--- config.mk ---
export PLATFORM = asap7
export DESIGN_NAME = dadda_product_accumulator
export DESIGN_NICKNAME = d
export VERILOG_FILES = /design/src/rtl/dadda_pkg.sv /design/src/rtl/dadda_sat_adder.sv /design/src/rtl/dadda_product_accumulator.sv
export SDC_FILE = /design/constraint.sdc
export NUM_CORES = 1
export LEC_CHECK = 0
export BUFFER_PORTS_ARGS = -buffer_cell BUFx2_ASAP7_75t_R
export CORE_UTILIZATION = 45
export CORNER = BC
export CTS_CLUSTER_SIZE = 16
export DETAILED_ROUTE_END_ITERATION = 7
export PLACE_DENSITY = 0.65
export SLEW_MARGIN = 20
export SYNTH_ARGS = -nofsm -noshare
export SYNTH_HDL_FRONTEND = slang
export SYNTH_SLANG_ARGS = --single-unit
--- constraint.sdc ---
# times in ps, capacitances in fF
create_clock -name clk -period 660 [get_ports clk]
set_clock_uncertainty 10 [all_clocks]
set_input_delay 132 -clock clk [delete_from_list [all_inputs] [get_ports clk]]
set_output_delay 132 -clock clk [all_outputs]
set_load 0.5 [all_outputs]
--- src/rtl/dadda_pkg.sv ---
// Shared definitions for the Dadda multiplier product path: default product
// width, count-width helper and the accumulator state encoding.
package dadda_pkg;

    localparam int DEFAULT_PROD_W = 16;

    function automatic int cnt_w(input int max_terms);
        return $clog2(max_terms) + 1;
    endfunction

    typedef enum logic [1:0] {
        IDLE  = 2'd0,
        ACCUM = 2'd1,
        HOLD  = 2'd2
    } state_t;

endpackage

--- src/rtl/dadda_sat_adder.sv ---
// Combinational unsigned add of a product onto the running sum, one bit wider
// than the accumulator so the carry-out flags overflow; clamps when SATURATE.
module dadda_sat_adder #(
    parameter int ACC_W    = 24,
    parameter int PROD_W   = 16,
    parameter int SATURATE = 1
) (
    input  logic [ACC_W-1:0]  base,
    input  logic [PROD_W-1:0] addend,
    output logic [ACC_W-1:0]  sum,
    output logic              ovf
);

    logic [ACC_W:0] full;

    assign full = {1'b0, base} + (ACC_W + 1)'(addend);
    assign ovf  = full[ACC_W];

    always_comb begin
        sum = full[ACC_W-1:0];
        if (ovf && (SATURATE != 0)) begin
            sum = '1;
        end
    end

endmodule

--- src/rtl/dadda_product_accumulator.sv ---
// Accumulates a stream of unsigned multiplier products into one dot-product
// per packet and presents the registered result with a term count and overflow flag.
module dadda_product_accumulator #(
    parameter int PROD_W    = dadda_pkg::DEFAULT_PROD_W,
    parameter int ACC_W     = 24,
    parameter int MAX_TERMS = 256,
    parameter int SATURATE  = 1,
    localparam int CNT_W    = dadda_pkg::cnt_w(MAX_TERMS)
) (
    input  logic              clk,
    input  logic              rst,
    input  logic              in_valid,
    output logic              in_ready,
    input  logic [PROD_W-1:0] in_product,
    input  logic              in_last,
    output logic              out_valid,
    input  logic              out_ready,
    output logic [ACC_W-1:0]  out_sum,
    output logic [CNT_W-1:0]  out_count,
    output logic              out_overflow
);

    import dadda_pkg::*;

    state_t             state;
    state_t             state_next;
    logic [ACC_W-1:0]   acc;
    logic [CNT_W-1:0]   count;
    logic               ovf_reg;

    logic               accept;
    logic               new_pkt;
    logic               pkt_end;
    logic [ACC_W-1:0]   add_base;
    logic [ACC_W-1:0]   add_sum;
    logic               add_ovf;
    logic [CNT_W-1:0]   count_next;
    logic               ovf_next;

    // HOLD only blocks input while the result is still waiting downstream.
    assign in_ready   = (state != HOLD) || out_ready;
    assign out_valid  = (state == HOLD);
    assign accept     = in_valid && in_ready;
    assign new_pkt    = (state != ACCUM);
    assign add_base   = new_pkt ? '0 : acc;
    assign count_next = new_pkt ? CNT_W'(1) : count + 1'b1;
    assign ovf_next   = (new_pkt ? 1'b0 : ovf_reg) | add_ovf;
    assign pkt_end    = in_last || (count_next == CNT_W'(MAX_TERMS));

    dadda_sat_adder #(
        .ACC_W    (ACC_W),
        .PROD_W   (PROD_W),
        .SATURATE (SATURATE)
    ) u_adder (
        .base   (add_base),
        .addend (in_product),
        .sum    (add_sum),
        .ovf    (add_ovf)
    );

    always_comb begin
        state_next = state;
        if (accept) begin
            state_next = pkt_end ? HOLD : ACCUM;
        end else if ((state == HOLD) && out_ready) begin
            state_next = IDLE;
        end
    end

    always_ff @(posedge clk) begin
        if (rst) begin
            state        <= IDLE;
            acc          <= '0;
            count        <= '0;
            ovf_reg      <= 1'b0;
            out_sum      <= '0;
            out_count    <= '0;
            out_overflow <= 1'b0;
        end else begin
            state <= state_next;
            if (accept) begin
                acc     <= add_sum;
                count   <= count_next;
                ovf_reg <= ovf_next;
                if (pkt_end) begin
                    out_sum      <= add_sum;
                    out_count    <= count_next;
                    out_overflow <= ovf_next;
                end
            end
        end
    end

endmodule

==> flow_metrics.py <==
metrics = {
    "yosys": {
        "synth.area.top_cells": "DFFHQNx1 26%, XNOR2x2 8.5%, OA211x2 5.5%",
        "yosysTopAreaCell": "DFFHQNx1",
        "synth-seq-cells": 70,
        "synth-main-ff-cell": "DFFHQNx1",
        "synthArstFlopShare_pct": 0,
        "synth.top_cell.area_share_pct": 25.9,
        "syn_area_um2": 78.8,
        "synth.most_common_cell": "INVx1",
        "ys_types": 50,
        "synth_common_cells": "73 x INVx1, 70 x DFFHQNx1, 42 x XNOR2x2",
        "yosys_warnings": 1,
        "synthCells": 630,
        "ys_seq_area_share_pct": 25.9,
        "avgSynthCellArea_um2": 0.125,
        "synth_nets": 652,
    },
    "setup_path": {
        "cp-start-kind": "flop",
        "crit_type": "reg2reg",
        "worst_ep_required_time_ps": 685,
        "worstPathCellList": "INVx3, AND3x1, AND2x2, FAx1, INVx1, AO32x1, OA31x2, AOI211x1, OR4x1, AO21x1, OA211x2, AOI211x1",
        "ff2ff_setup_slack_ps": 195,
        "worstPathArrival_ps": 490,
        "crit_fanout": 40,
        "crit_path_frequent_cell": "AOI211x1",
        "cp_slowest_cell": "DFFHQNx1",
        "end_kind": "flop",
        "slowest_delay_ps": 75,
    },
    "placed_design": {
        "portBuffers": 56,
        "post-place-ws_ps": 204,
        "placed_cell_area_um2": 81.8,
        "gp_congestion": 0.553,
        "dp_hpwl_mm": 1.24,
    },
    "power_and_ir_drop": {
        "ir_worst_vdd_uv": 1540,
        "leakagePower_nw": 53.5,
        "power.density_mw_per_mm2": 5150,
        "finalPower_w": 0.000432,
    },
    "sta": {
        "fmax_mhz": 2150,
        "worst_slack_ps": 195,
        "max-slew-margin-rel_pct": 23.6,
        "rsz0062_at_grt": "no",
        "period_share_pct": 70.4,
        "tightest_slew_ps": 245,
        "tns_ps": 0,
        "hold_viol_final": 0,
        "setup_violations": 0,
        "min_period_ps": 465,
        "slew_violations": 0,
    },
    "route": {
        "wl_m2_um": 705,
        "vias_per_cell": 7.76,
        "m4_length_um": 189,
        "routedWlPerCell_um": 2.24,
        "drtIter0Drc": 156,
        "wl_m3_um": 752,
        "ant_nets": 0,
        "drc": 0,
        "drt-total-wl_mm": 1.69,
        "firstDrtPassIters": 4,
        "vias": 5829,
    },
    "global_routing": {
        "grt_use_total_pct": 8.90,
        "grt_pass1_wl_mm": 2.63,
        "grt_overflow": 0,
        "grt_max_degree": 41,
        "grt_pass1_vias": 5251,
    },
    "floorplan": {
        "design.core.area_um2": 171,
        "die_w_um": 15.2,
        "die_h_um": 15.2,
        "ios": 57,
        "rows": 48,
        "initial_core_util_pct": 46.2,
        "die_area_um2": 232,
    },
    "worst_hold_path": {
        "min_path_type": "reg2reg",
    },
    "cts": {
        "clock_latency_ps": 48,
        "cts_root_buf": "BUFx4",
        "tritoncts": "built",
        "cts-resized-gates": 0,
        "cts_buffer_depth": 2,
        "clock_sinks": 70,
        "cts_max_level": 3,
        "cts_setup_buffers": 0,
        "cts.clk_slew.worst_paths_ps": 19,
        "cts_buffers": 9,
        "cts-hold-fix-buffers": 0,
    },
    "layout": {
        "fill_cells": 872,
        "drive_above_1_share_pct": 40.6,
        "n_antenna_cell": 0,
        "area_growth_pct": 6.49,
        "reg_top3": "acc x24, out_sum x24",
        "final_area_um2": 84.0,
        "final_net_count": 672,
        "post-route-util_pct": 49.2,
    },
    "run": {
        "maxCapViolCount": 0,
    },
    "outcome": {
        "outcome": "complete, no violations",
    },
}
==> final timing paths <==
check / from / to / cells after the start
setup / recovery: state[0]$_SDFFE_PP0P_ / out_overflow$_SDFFE_PP0P_ / 12
hold / removal: out_sum[12]$_SDFFE_PP0P_ / out_sum[12]$_SDFFE_PP0P_ / 1
setup reg to reg: state[0]$_SDFFE_PP0P_ / out_overflow$_SDFFE_PP0P_ / 12
hold reg to reg: out_sum[12]$_SDFFE_PP0P_ / out_sum[12]$_SDFFE_PP0P_ / 1
==> area by class of cell <==
type                       instances  area, um^2  area share, %
multi-input combinational        436        51.0           60.8
sequential                        70        20.4           24.3
timing repair buffer              58        4.26           5.07
inverter                          75        3.32           3.96
tap                               96        2.80           3.33
clock buffer                      13        1.90           2.26
clock inverter                     3       0.248          0.295
==> power breakdown <==
group,leakage (nW),total [W],switching [W],internal [W]
combinational,40.3,0.000111,0.0000576,0.0000538
clock,1.82,0.000141,0.0000629,0.0000776
sequential,11.4,0.000180,0.0000101,0.000170
total,53.5,0.000432,0.000131,0.000302
==> layout by cell type (no fill, tap or decap), drive strengths merged, types with 4 or more instances in the layout <==
cell    count
INV        78
AO22        4
AO211       5
AO21       43
AO31        7
AOI211     11
AND2       35
AND4       10
NAND2      22
XOR2        4
AO221       8
AND5        4
BUF        71
OR2        10
OAI21      17
AOI221      8
OA21       31
XNOR2      45
OA211      37
AND3       30
NOR2       26
OR3        30
AOI21      12
AO32       10
DFFHQN     70
OR4         8
==> cells by family (layout without fill, tap and decap cells) <==
logic type	count (synthesis)	count (layout)	share of synthesized area, %
AOI/OAI and AO/OA	206	206	33.3
xor gates and xnor gates	49	49	10.0
adders and majority gates	3	3	0.592
buffers and inverters	124	149	9.40
DFF	70	70	25.9
and+or+nand+nor	178	178	20.8
==> stage by stage <==
stage               cells  hold WS (ps)
floorplan             630          24.0
global placement      735          25.4
detailed placement    735          25.5
CTS                   751          25.7
global route          751          27.4
finish                751          25.7
==> worst max-delay path: cells and delay by family (launching register included) <==
kind / cells / cell delay (ps)
AOI/OAI and AO/OA: 6 / 188
adders and majority gates: 1 / 23
buffers and inverters: 2 / 62
DFF: 1 / 75
and+or+nand+nor: 3 / 80
==> routing by layer <==
metal,GRT usage (%),vias up,share of wire [%]
M1,-,2265,-
M2,22.7,3213,42
M3,15.9,318,45
M4,2.83,33,11
M5,2.09,0,2.3
M6,0,0,0
M7,0,-,0
Note: power is estimated with default switching activity, not from simulation.
